===== src/rtl/fetch_ctrl.sv =====
// Fetch sequencer: req/ack instruction memory interface, one-entry skid buffer, redirect drain, IF/ID register.
// Optional FETCH_PERF_CNT_EN adds perf_fetched / perf_stall counters.
module fetch_ctrl #(
  parameter logic [31:0] RESET_PC = 32'h00000000,
  parameter logic [31:0] PC_INC   = 32'd4
) (
  input  logic        clk,
  input  logic        rst,
  input  logic        redirect_valid,
  input  logic [31:0] redirect_pc,
  input  logic        stall_d,
  output logic        imem_req,
  output logic [31:0] imem_addr,
  input  logic        imem_ack,
  input  logic [31:0] imem_rdata,
  output logic        valid_d,
  output logic [31:0] instr_d,
  output logic [31:0] pc_d,
  output logic [31:0] pcplus4_d
`ifdef FETCH_PERF_CNT_EN
  ,
  output logic [31:0] perf_fetched,
  output logic [31:0] perf_stall
`endif
);

  typedef enum logic [1:0] {REQ, HOLD, DRAIN} state_t;

  state_t      state_q, state_d;
  logic [31:0] pc_f_q, pc_f_d;
  logic [31:0] req_addr_q, req_addr_d;
  logic [31:0] skid_instr_q, skid_instr_d;
  logic [31:0] skid_pc_q, skid_pc_d;
  logic        ifid_valid_q, ifid_valid_d;
  logic [31:0] ifid_instr_q, ifid_instr_d;
  logic [31:0] ifid_pc_q, ifid_pc_d;
  logic [31:0] ifid_pcplus4_q, ifid_pcplus4_d;
  logic        load;
  logic [31:0] ld_instr, ld_pc;
  logic [31:0] target;

  assign target = {redirect_pc[31:2], 2'b00};

  always_comb begin
    state_d        = state_q;
    pc_f_d         = pc_f_q;
    req_addr_d     = req_addr_q;
    skid_instr_d   = skid_instr_q;
    skid_pc_d      = skid_pc_q;
    ifid_valid_d   = ifid_valid_q;
    ifid_instr_d   = ifid_instr_q;
    ifid_pc_d      = ifid_pc_q;
    ifid_pcplus4_d = ifid_pcplus4_q;
    load           = 1'b0;
    ld_instr       = imem_rdata;
    ld_pc          = pc_f_q;

    // Reset gates the request directly so it drops while rst is held low.
    imem_req  = rst & (state_q != HOLD);
    imem_addr = (state_q == DRAIN) ? req_addr_q : pc_f_q;

    if (redirect_valid) begin
      pc_f_d       = target;
      ifid_valid_d = 1'b0;
      skid_instr_d = '0;
      skid_pc_d    = '0;
      state_d      = REQ;
      // An unacknowledged request must complete before the new path is fetched.
      if (state_q != HOLD && !imem_ack) begin
        state_d    = DRAIN;
        req_addr_d = imem_addr;
      end
    end else begin
      case (state_q)
        REQ: begin
          if (imem_ack) begin
            pc_f_d = pc_f_q + PC_INC;
            if (!ifid_valid_q || !stall_d) begin
              load = 1'b1;
            end else begin
              skid_instr_d = imem_rdata;
              skid_pc_d    = pc_f_q;
              state_d      = HOLD;
            end
          end
        end
        HOLD: begin
          if (!stall_d) begin
            load     = 1'b1;
            ld_instr = skid_instr_q;
            ld_pc    = skid_pc_q;
            state_d  = REQ;
          end
        end
        DRAIN: begin
          if (imem_ack) state_d = REQ;
        end
        default: state_d = REQ;
      endcase

      if (load) begin
        ifid_valid_d   = 1'b1;
        ifid_instr_d   = ld_instr;
        ifid_pc_d      = ld_pc;
        ifid_pcplus4_d = ld_pc + PC_INC;
      end else if (!stall_d) begin
        ifid_valid_d = 1'b0;
      end
    end
  end

  always_ff @(posedge clk or negedge rst) begin
    if (!rst) begin
      state_q        <= REQ;
      pc_f_q         <= RESET_PC;
      req_addr_q     <= '0;
      skid_instr_q   <= '0;
      skid_pc_q      <= '0;
      ifid_valid_q   <= 1'b0;
      ifid_instr_q   <= '0;
      ifid_pc_q      <= '0;
      ifid_pcplus4_q <= '0;
    end else begin
      state_q        <= state_d;
      pc_f_q         <= pc_f_d;
      req_addr_q     <= req_addr_d;
      skid_instr_q   <= skid_instr_d;
      skid_pc_q      <= skid_pc_d;
      ifid_valid_q   <= ifid_valid_d;
      ifid_instr_q   <= ifid_instr_d;
      ifid_pc_q      <= ifid_pc_d;
      ifid_pcplus4_q <= ifid_pcplus4_d;
    end
  end

  assign valid_d   = ifid_valid_q;
  assign instr_d   = ifid_instr_q;
  assign pc_d      = ifid_pc_q;
  assign pcplus4_d = ifid_pcplus4_q;

`ifdef FETCH_PERF_CNT_EN
  logic [31:0] perf_fetched_q, perf_fetched_d;
  logic [31:0] perf_stall_q, perf_stall_d;

  always_comb begin
    perf_fetched_d = perf_fetched_q + {31'b0, load & ~redirect_valid};
    perf_stall_d   = perf_stall_q + {31'b0, ifid_valid_q & stall_d};
  end

  always_ff @(posedge clk or negedge rst) begin
    if (!rst) begin
      perf_fetched_q <= '0;
      perf_stall_q   <= '0;
    end else begin
      perf_fetched_q <= perf_fetched_d;
      perf_stall_q   <= perf_stall_d;
    end
  end

  assign perf_fetched = perf_fetched_q;
  assign perf_stall   = perf_stall_q;
`endif

endmodule


===== config.mk =====
export PLATFORM = ihp-sg13g2
export DESIGN_NAME = fetch_ctrl
export DESIGN_NICKNAME = d
export VERILOG_FILES = /design/src/rtl/fetch_ctrl.sv
export SDC_FILE = /design/constraint.sdc
export NUM_CORES = 1
export LEC_CHECK = 0
export BUFFER_PORTS_ARGS = -buffer_cell sg13g2_buf_2
export CORE_AREA = 20 20 233 236
export CTS_CLUSTER_SIZE = 7
export DETAILED_ROUTE_END_ITERATION = 16
export DIE_AREA = 0 0 253 256
export PLACE_DENSITY = 0.67
export SLEW_MARGIN = 20
export SYNTH_ARGS = -nofsm -noshare
export SYNTH_HDL_FRONTEND = slang
export SYNTH_SLANG_ARGS = --single-unit

===== constraint.sdc =====
create_clock -name clk -period 3.5 [get_ports clk]
set_input_delay 1.05 -clock clk [delete_from_list [all_inputs] [get_ports clk]]
set_output_delay 1.05 -clock clk [all_outputs]
set_load 0.01 [all_outputs]

==> results of run 1 <==
-- cells in the mapped netlist (all sizes together) --
cell type	number	share of area
a21o	5	0.0032
a21oi	56	0.025
a221oi	3	0.0022
a22oi	64	0.035
and2	59	0.027
and3	12	0.0076
and4	5	0.0036
buf	113	0.058
dfrbpq	221	0.54
inv	66	0.018
mux2	98	0.088
nand2	141	0.051
nand2b	6	0.0027
nand3	29	0.013
nand3b	1	0.00063
nand4	12	0.0065
nor2	25	0.0092
nor2b	3	0.0014
nor3	14	0.0070
nor4	10	0.0065
o21ai	112	0.050
or2	6	0.0027
or3	1	0.00063
or4	2	0.0014
xnor2	26	0.019
xor2	31	0.022
-- metrics by stage --
step                      utilization  setup WS, ps  cells  hold WS [ps]  total power, mW
after global routing            0.521           610   1386           288             7.30
final                           0.521           750   1386           268             7.08
after detailed placement        0.483           785   1344           264             4.84
after CTS                       0.521           734   1386           273             7.12
after floorplan                     -          1310   1121           252             4.42
after global placement          0.483           821   1344           264             4.82
-- power groups by stage --
stage,Combinational (mW),Clock [mW],Sequential (mW)
CTS,0.807,2.31,4.01
finish,0.786,2.29,4.01
detailed placement,0.804,0,4.03
floorplan,0.406,0,4.02
global placement,0.792,0,4.03
global route,0.872,2.39,4.04
-- cells by family (layout without fill, tap and decap cells) --
group | count (synthesis) | in the layout | share of synthesized area
compound gates | 240 | 240 | 0.116
xor+xnor | 57 | 57 | 0.0411
buf+inv | 179 | 444 | 0.0761
flops | 221 | 221 | 0.538
mux | 98 | 98 | 0.0884
simple gates | 326 | 326 | 0.141
-- layout by cell type, fill, tap and decap left out, types with 32 or more instances in the layout --
cell / n
buf_2: 197
mux2_1: 98
inv_1: 66
o21ai_1: 112
nand2_1: 139
and2_1: 59
a21oi_1: 56
buf_16: 32
buf_1: 138
a22oi_1: 64
dfrbpq_1: 221
-- final cells by class --
class	count	area (µm²)	area share
multi-input combinational	721	7770	0.331
clock buffer	42	1690	0.0720
sequential	221	10800	0.462
timing repair buffer	336	2800	0.120
inverter	66	359	0.0153
-- path summary, 6_finish.rpt --
check,startpoint,end,slack [ps],cells after the start
setup / recovery,state_q[1],imem_addr[3],750,5
hold / removal,req_addr_q[0],req_addr_q[0],270,1
setup reg to reg,state_q[1],req_addr_q[22],1500,6
hold reg to reg,req_addr_q[0],req_addr_q[0],270,1
max in group asynchronous,rst,state_q[1],1320,6
min in group asynchronous,rst,req_addr_q[13],1020,1
-- state kept, by name (all words and copies together) (netlist names) --
signal,cells
valid_d,1
pc_f_q,30
pcplus4_d,30
req_addr_q,32
skid_instr_q,32
state_q,2
pc_d,31
skid_pc_q,31
instr_d,32
-- worst max-delay path, cell delays in order, from the launching register on --
cell and delay (ps):
dfrbpq_1 220, nor2b_1 440, buf_1 230, buf_1 210
mux2_1 210, buf_2 100
-- routing by layer --
metal   up-vias  routed length [µm]  GRT usage
Metal2     3937               20700      0.189
Metal5        -                   0          0
Metal4        0                 474          0
Metal1     4505                   -          -
Metal3       82               21000      0.151
==> impl_metrics.csv, run 1 <==
group,metric,value,unit
cts,tritoncts,"done",
sta,fin_tns_setup,0,ps
global_route,grt_pass1_vias,9132,
cts,ctsHtreeMaxLevel,3,
pwr,peakVddDrop,6530,µV
routing,via_count,8524,
pwr,pwr-share-clk,0.323,
cts,cts_hold_buf,0,
placement,portBuffers,196,
routing,route.detailed.drc,0,
floorplan,core,45000,µm²
final_layout,fill_cells,2578,
final_layout,fin_nets,1456,
sta,fin_crit,2750,ps
cts,clk_latency,280,ps
run_status,status,"finished clean",
pwr,swShare,0.185,
sta,worst_slew_pin_slew,497,ps
pwr,cellLeakagePower,1480,nW
global_route,gr-total-overflow,0,
setup_path,required,2450,ps
synthesis,netlist_area,20100,µm²
sta,relSlewSlack,0.802,
global_route,grt_pass1_wl,63.6,mm
synthesis,ys_types,34,
sta,drv_fanout,0,
pwr,powerDensity,302,nW/µm²
final_layout,synthToLayoutAreaGrowth,16.5,%
sta,setup_viol,0,
routing,drtIter0Drc,414,
sta,fin_skew,5.10,ps
global_route,grt_usage,0.0841,
sta,fin_crit_sh,0.786,
global_route,antenna_found_initial,0,
pwr,pwr-share-seq,0.566,
cts,cts_inserted_buffers,41,
synthesis,syn_nets,1190,
synthesis,syn_area_per_cell,18.0,µm²
sta,final_hold_viol_count,0,
final_layout,stdcell_area,23400,µm²
pwr,p_int,5.77,mW
sta,slew_viol_final,0,
setup_path,cp-end-kind,"output port",
floorplan,start_util,0.447,
floorplan,ios,199,
sta,max_clock_freq,364,MHz
synthesis,yosysSeqAreaShare,0.538,
pwr,power_switching,1.31,mW
synthesis,synth_seq_cells,221,
placement,placed_area,21800,µm²
routing,first_pass_iters,4,
setup_path,path_class,"flip-flop to output port",
final_layout,antenna_cells,0,
pwr,combPwrFrac,0.111,
cts,clk_pin_slew_worst_paths,20,ps
routing,ant_nets,0,
hold_path,hold_path.class,"flip-flop to flip-flop",
setup_path,cp_max_fo,8,
global_route,grt_max_degree,9,
setup_path,cp_data_arrival_time,1700,ps
cts,cts_root_buf,"buf_8",
synthesis,netlist_instances,1121,
job,maxCapViolCount,0,
synthesis,yosys_warnings,1,
routing,wirelength,42.2,mm
placement,place.gp.congestion,0.566,
routing,via_per_inst,6.15,
sta,rsz0062_at_grt,"no",
cts,cts.repair.resized,0,
floorplan,tap-cell-count,0,
setup_path,worst_setup_path_start_kind,"flip-flop",
cts,clk_path_buf_depth,3,
floorplan,num_rows,56,
floorplan,die_area,64800,µm²
floorplan,fp.dieW,253,µm
cts,cts_setup_buffers,0,
floorplan,die_h,256,µm
routing,wire_per_inst,30.4,µm
placement,dp_hpwl,34.0,mm
cts,clock-sinks,221,
final_layout,drive_gt1_frac,0.178,
No activity file was read; power rests on OpenSTA's default activity.
==> inputs of run 2 (changes only) <==
--- a/config.mk
+++ b/config.mk
@@ -5,12 +5,13 @@
 export SDC_FILE = /design/constraint.sdc
 export NUM_CORES = 1
 export LEC_CHECK = 0
+export ABC_AREA = 1
 export BUFFER_PORTS_ARGS = -buffer_cell sg13g2_buf_2
-export CORE_AREA = 20 20 233 236
+export CORE_AREA = 20 20 228 231
 export CTS_CLUSTER_SIZE = 7
 export DETAILED_ROUTE_END_ITERATION = 16
-export DIE_AREA = 0 0 253 256
-export PLACE_DENSITY = 0.67
+export DIE_AREA = 0 0 248 251
+export PLACE_DENSITY = 0.7
 export SLEW_MARGIN = 20
 export SYNTH_ARGS = -nofsm -noshare
 export SYNTH_HDL_FRONTEND = slang
==> constraint.sdc (replaced) <==
create_clock -name clk -period 2.47 [get_ports clk]
set_input_delay 0.741 -clock clk [delete_from_list [all_inputs] [get_ports clk]]
set_output_delay 0.741 -clock clk [all_outputs]
set_load 0.01 [all_outputs]
==> impl_metrics.csv, run 2 <==
group,metric,value,unit
sta,drv_fanout,0,
synthesis,yosys_warnings,1,
global_route,grt_max_degree,9,
final_layout,stdcell_area,24700,µm²
sta,fin_crit,2820,ps
cts,clock-sinks,221,
setup_path,rrSetupSlack,-190,ps
synthesis,synth_xor_xnor_area_share,0.0188,
job,maxCapViolCount,0,
sta,slew_viol_final,0,
placement,place.gp.congestion,0.532,
sta,relSlewSlack,0.809,
global_route,grt_usage,0.0918,
cts,tritoncts,"done",
final_layout,multi_input_area,7040,µm²
floorplan,fp.dieW,248,µm
cts,ctsHtreeMaxLevel,3,
setup_path,cp-end-kind,"flip-flop",
sta,setup_viol,16,
pwr,powerDensity,430,nW/µm²
final_layout,seq_area,10800,µm²
global_route,antenna_found_initial,0,
synthesis,synth_top_cell_by_area,"dfrbpq_1",
global_route,grt_pass1_vias,9647,
cts,clk_path_buf_depth,3,
setup_path,worst_setup_path_start_kind,"input port",
placement,portBuffers,196,
sta,rsz0062_at_grt,"yes",
floorplan,tap-cell-count,0,
synthesis,synth_flop_cell,"dfrbpq_1",
floorplan,core,43200,µm²
synthesis,ys_types,27,
synthesis,synth_comb_area_leader,"simple AND/OR/NAND/NOR gates",
floorplan,num_rows,55,
final_layout,final_common_cell,"buf_1",
cts,clk_latency,290,ps
final_layout,drive_gt1_frac,0.195,
routing,drtIter0Drc,549,
sta,fin_tns_setup,-3240,ps
run_status,status,"finished with violations",
cts,cts_root_buf,"buf_8",
synthesis,netlist_area,19300,µm²
synthesis,yosysMostFrequentCell,"nand2_1",
routing,ant_nets,0,
global_route,grt_pass1_wl,66.5,mm
sta,fin_skew,8.85,ps
setup_path,rr_worst_depth,27,
sta,final_hold_viol_count,0,
pwr,peakVddDrop,7600,µV
placement,dp_hpwl,32.9,mm
routing,first_pass_iters,5,
routing,route.detailed.drc,0,
floorplan,start_util,0.446,
setup_path,cp_max_fo,5,
floorplan,die_h,251,µm
floorplan,ios,199,
final_layout,fill_cells,2359,
synthesis,yosys.area_share.simple,0.166,
final_layout,fin_nets,1734,
final_layout,synthToLayoutAreaGrowth,28.2,%
run_status,failed_checks,"setup timing",
global_route,gr-total-overflow,0,
setup_path,cp_data_arrival_time,2980,ps
setup_path,crit_end,"pcplus4_d[28]",
final_layout,final_cell_mix,"282 x buf_1, 239 x nand2_1, 234 x o21ai_1",
sta,timing.final.ws_setup,-347,ps
routing,wire_per_inst,26.5,µm
pwr,cellLeakagePower,1310,nW
synthesis,syn_area_per_cell,16.2,µm²
pwr,total_power,10.6,mW
setup_path,crit_start,"stall_d",
sta,fin_crit_sh,1.14,
synthesis,yosysSeqAreaShare,0.562,
synthesis,synth_seq_cells,221,
synthesis,netlist_instances,1187,
placement,placed_area,22000,µm²
setup_path,required,2640,ps
synthesis,syn_nets,1256,
setup_path,r2r-end,"pc_f_q[18]",
sta,worst_slew_pin_slew,479,ps
routing,via_count,9618,
placement,place_ws,-579,ps
synthesis,synth_compound_gate_area_share,0.143,
setup_path,path_class,"input port to flip-flop",
floorplan,die_area,62200,µm²
synthesis,synthTopCellsByArea,"dfrbpq_1 56%, o21ai_1 11%, nand2_1 9.3%, inv_1 3.5%, mux2_1 3.5%",
final_layout,antenna_cells,0,
sta,max_clock_freq,355,MHz
cts,cts_inserted_buffers,41,
synthesis,netlist.area_leader.share,0.562,
synthesis,synth.top_cells.by_count,"247 x nand2_1, 234 x o21ai_1, 221 x dfrbpq_1, 124 x inv_1, 65 x buf_1",
cts,clk_pin_slew_worst_paths,20,ps
routing,wirelength,44.1,mm
synthesis,synthMuxAreaShare,0.0349,
routing,via_per_inst,5.78,
setup_path,worstReg2RegStart,"pc_f_q[3]",
hold_path,hold_path.class,"flip-flop to flip-flop",
## run 2: cell count changes in the layout (fill, tap and decap cells not counted), sizes merged, moves of 17 or more
cell	before	now
buf	378	559
o21ai	112	234
nand2	141	257
inv	66	127
mux2	98	37
and2	59	0
a22oi	64	19
nor2	25	61
xor2	31	0
a21oi	56	31
nand3	29	46
## run 2: worst min path at each step
stage	depth (start not counted)	to	startpoint	slack, ps
global route	2	req_addr_q[1]	req_addr_q[1]	300
floorplan	2	req_addr_q[0]	req_addr_q[0]	250
CTS	2	req_addr_q[0]	req_addr_q[0]	280
finish	2	req_addr_q[0]	req_addr_q[0]	270
global placement	2	req_addr_q[0]	req_addr_q[0]	270
detailed placement	2	req_addr_q[0]	req_addr_q[0]	270
## run 2: metrics by stage
stage / utilization / std cells / hold slack (ps)
2_1_floorplan: - / 1187 / 254
3_3_place_gp: 0.509 / 1512 / 268
3_5_place_dp: 0.509 / 1512 / 270
4_1_cts: 0.568 / 1664 / 278
5_1_grt: 0.571 / 1664 / 299
6_report: 0.571 / 1664 / 274
## run 2: critical path, cell delays in order
cell	delay (ps)
buf_16	50
buf_16	60
inv_8	20
nand3_1	80
nand2_1	90
nand2_2	50
nand3_1	150
nor3_2	180
nand4_1	180
nor3_2	110
nand4_1	120
buf_2	120
nor3_2	90
nand4_1	160
nor3_2	110
nand4_1	170
nor3_2	160
nand3_1	140
buf_1	90
nand3_1	40
o21ai_1	50
## run 2: report_power, final
| group | switching (mW) | total, mW | internal, mW |
|---|---|---|---|
| combinational | 0.802 | 1.46 | 0.654 |
| clock | 1.09 | 3.27 | 2.17 |
| sequential | 0.254 | 5.90 | 5.64 |
| total | 2.15 | 10.6 | 8.47 |
## run 2: cell type report
class / count / share of cell area
sequential: 221 / 0.438
multi-input combinational: 757 / 0.285
timing repair buffer: 517 / 0.179
inverter: 127 / 0.0292
clock buffer: 42 / 0.0683
## run 2: cell families (layout without fill, tap and decap cells)
kind of cell	Yosys count	count (layout)
simple gates	401	401
flops	221	221
xor+xnor	25	25
compound gates	294	294
mux	37	37
buf+inv	209	686
## run 2: per-layer routing
layer / part of all wire / track usage / routed length [µm] / up-vias
Metal1: - / - / - / 5025
Metal2: 0.51 / 0.223 / 22400 / 4294
Metal3: 0.45 / 0.150 / 19900 / 295
Metal4: 0.040 / 0.00256 / 1770 / 4
Metal5: 0.00023 / 0 / 10 / -
## run 2: timing repair
item,4_1_cts,5_1_grt
gates resized for setup,13,27
hold buffers,0,0
setup buffers,110,47
pin swaps,9,19
endpoints found under the setup margin,14,34
==> inputs of run 3 (changes only) <==
--- a/config.mk
+++ b/config.mk
@@ -11,7 +11,7 @@
 export CTS_CLUSTER_SIZE = 7
 export DETAILED_ROUTE_END_ITERATION = 16
 export DIE_AREA = 0 0 248 251
-export PLACE_DENSITY = 0.7
+export PLACE_DENSITY = 0.82
 export SLEW_MARGIN = 20
 export SYNTH_ARGS = -nofsm -noshare
 export SYNTH_HDL_FRONTEND = slang
==> impl_metrics.csv, run 3 (synthesis results as in run 2) <==
group,metric,value,unit
routing,first_pass_iters,4,
floorplan,num_rows,55,
sta,max_clock_freq,330,MHz
global_route,metal4_usage,0.00626,
final_layout,multi_input_area,7040,µm²
pwr,total_power,10.6,mW
final_layout,seq_area,10800,µm²
global_route,grt_pass1_wl,65.8,mm
pwr,powerDensity,438,nW/µm²
final_layout,fin_nets,1672,
sta,relSlewSlack,0.805,
global_route,grt_usage,0.0910,
final_layout,final_common_cell,"nand2_1",
global_route,gr-usage-metal3,0.142,
final_layout,final_cell_mix,"240 x nand2_1, 234 x o21ai_1, 226 x buf_1",
sta,final_hold_viol_count,0,
setup_path,worst_setup_path_start_kind,"input port",
cts,cts_hold_buf,0,
cts,clk_path_buf_depth,3,
pwr,cellLeakagePower,1360,nW
setup_path,cp_num_buf_inv,16,
setup_path,path_class,"input port to flip-flop",
final_layout,antenna_cells,0,
global_route,metal2_usage,0.226,
setup_path,cp_max_fo,5,
setup_path,required,2630,ps
sta,timing.final.ws_setup,-562,ps
global_route,gr-total-overflow,0,
placement,place.gp.congestion,0.528,
cts,clock-sinks,221,
floorplan,core,43200,µm²
cts,tritoncts,"done",
cts,cts_root_buf,"buf_8",
sta,worst_slew_pin_slew,489,ps
routing,via_count,9509,
sta,setup_viol,17,
global_route,grt_pass1_vias,9521,
final_layout,final_core_util,0.559,
floorplan,tap-cell-count,0,
routing,drtIter0Drc,566,
cts,clk_latency,290,ps
floorplan,fp.dieW,248,µm
final_layout,fill_cells,2294,
floorplan,die_h,251,µm
hold_path,hold_path.class,"flip-flop to flip-flop",
placement,dp_hpwl,33.9,mm
sta,fin_crit_sh,1.23,
routing,wirelength,43.4,mm
setup_path,cpMostUsedCell,"buf_1",
setup_path,rrSetupSlack,-310,ps
run_status,failed_checks,"setup timing",
final_layout,synthToLayoutAreaGrowth,25.5,%
global_route,grt.busiest_layer,"Metal2",
routing,wire_per_inst,27.1,µm
floorplan,ios,199,
floorplan,start_util,0.446,
final_layout,drive_gt1_frac,0.199,
final_layout,stdcell_area,24200,µm²
cts,ctsHtreeMaxLevel,3,
setup_path,cp_data_arrival_time,3190,ps
sta,fin_crit,3030,ps
routing,via_per_inst,5.94,
run_status,status,"finished with violations",
setup_path,critPathMaxStageDelay,180,ps
global_route,antenna_found_initial,0,
sta,drv_fanout,0,
cts,clk_pin_slew_worst_paths,20,ps
sta,rsz0062_at_grt,"yes",
job,maxCapViolCount,0,
placement,portBuffers,196,
cts,cts_inserted_buffers,41,
setup_path,cp_top_family,"buffers and inverters",
setup_path,cp-end-kind,"flip-flop",
pwr,peakVddDrop,6770,µV
sta,slew_viol_final,0,
routing,route.detailed.drc,0,
placement,placed_area,21900,µm²
routing,ant_nets,0,
sta,fin_skew,10.1,ps
setup_path,slowest_stage,"nand4_1",
floorplan,die_area,62200,µm²
placement,place_ws,-730,ps
global_route,grt_max_degree,9,
run 3: changes by cell type in the layout (fill, tap and decap cells not counted), moves of 2 or more:
cell / delta
buf_4: +2
buf_1: -56
buf_8: -4
nor2_2: -2
nor2_1: +2
buf_2: -4
run 3: worst register-to-register path: stages, from the launching register on:
cell and delay, ps:
dfrbpq_1 190, buf_1 120, nand3_1 70, buf_4 120, nand2_2 60, nand2_2 50
nand3_1 140, nor3_2 160, nand4_1 160, buf_2 120, nor3_2 110, nand4_1 180
nor3_2 150, buf_1 100, buf_1 60, buf_1 60, buf_1 80, buf_1 80
buf_1 70, buf_1 70, buf_1 70, buf_1 60, buf_2 90, nand2_2 60
buf_1 80, xnor2_1 90, a21oi_1 60
run 3: worst paths after layout:
path                          startpoint                to  cells past startpoint
max                              stall_d     pcplus4_d[18]                     28
min                        req_addr_q[0]     req_addr_q[0]                      2
max reg2reg                   state_q[0]     pcplus4_d[18]                     26
max in group asynchronous            rst           pc_d[5]                      5
min in group asynchronous            rst  skid_instr_q[28]                      1
min reg2reg                req_addr_q[0]     req_addr_q[0]                      2
run 3: metal layers:
metal	share of wire	wire (µm)	up-vias
Metal3	0.44	19300	247
Metal2	0.52	22500	4368
Metal4	0.039	1680	0
Metal5	0	0	-
Metal1	-	-	4894
run 3: power breakdown:
group          internal, mW  total [mW]  switching (mW)
sequential             5.64        5.90           0.256
combinational         0.651        1.46           0.804
clock                  2.17        3.24            1.07
total                  8.47        10.6            2.13
run 3: through the flow:
stage / cells / hold WS, ps / TNS (ps)
6_report: 1602 / 280 / -6430
5_1_grt: 1602 / 289 / -9170
4_1_cts: 1609 / 279 / -5100
3_3_place_gp: 1495 / 263 / -6240
3_5_place_dp: 1495 / 271 / -8400
2_1_floorplan: 1187 / 254 / -5980
run 3: what timing repair did:
action | in CTS | in global routing
endpoints found under the setup margin | 12 | 33
cloned | 0 | 0
endpoints found under the hold margin | 0 | 0
pin swaps | 9 | 19
setup buffers | 72 | 42
gates resized for setup | 12 | 19
run 3: cell type report:
type | count | share of cell area
Clock buffer | 42 | 0.0698
Inverter | 127 | 0.0296
Multi-Input combinational cell | 757 | 0.291
Sequential cell | 221 | 0.448
Timing Repair Buffer | 455 | 0.162
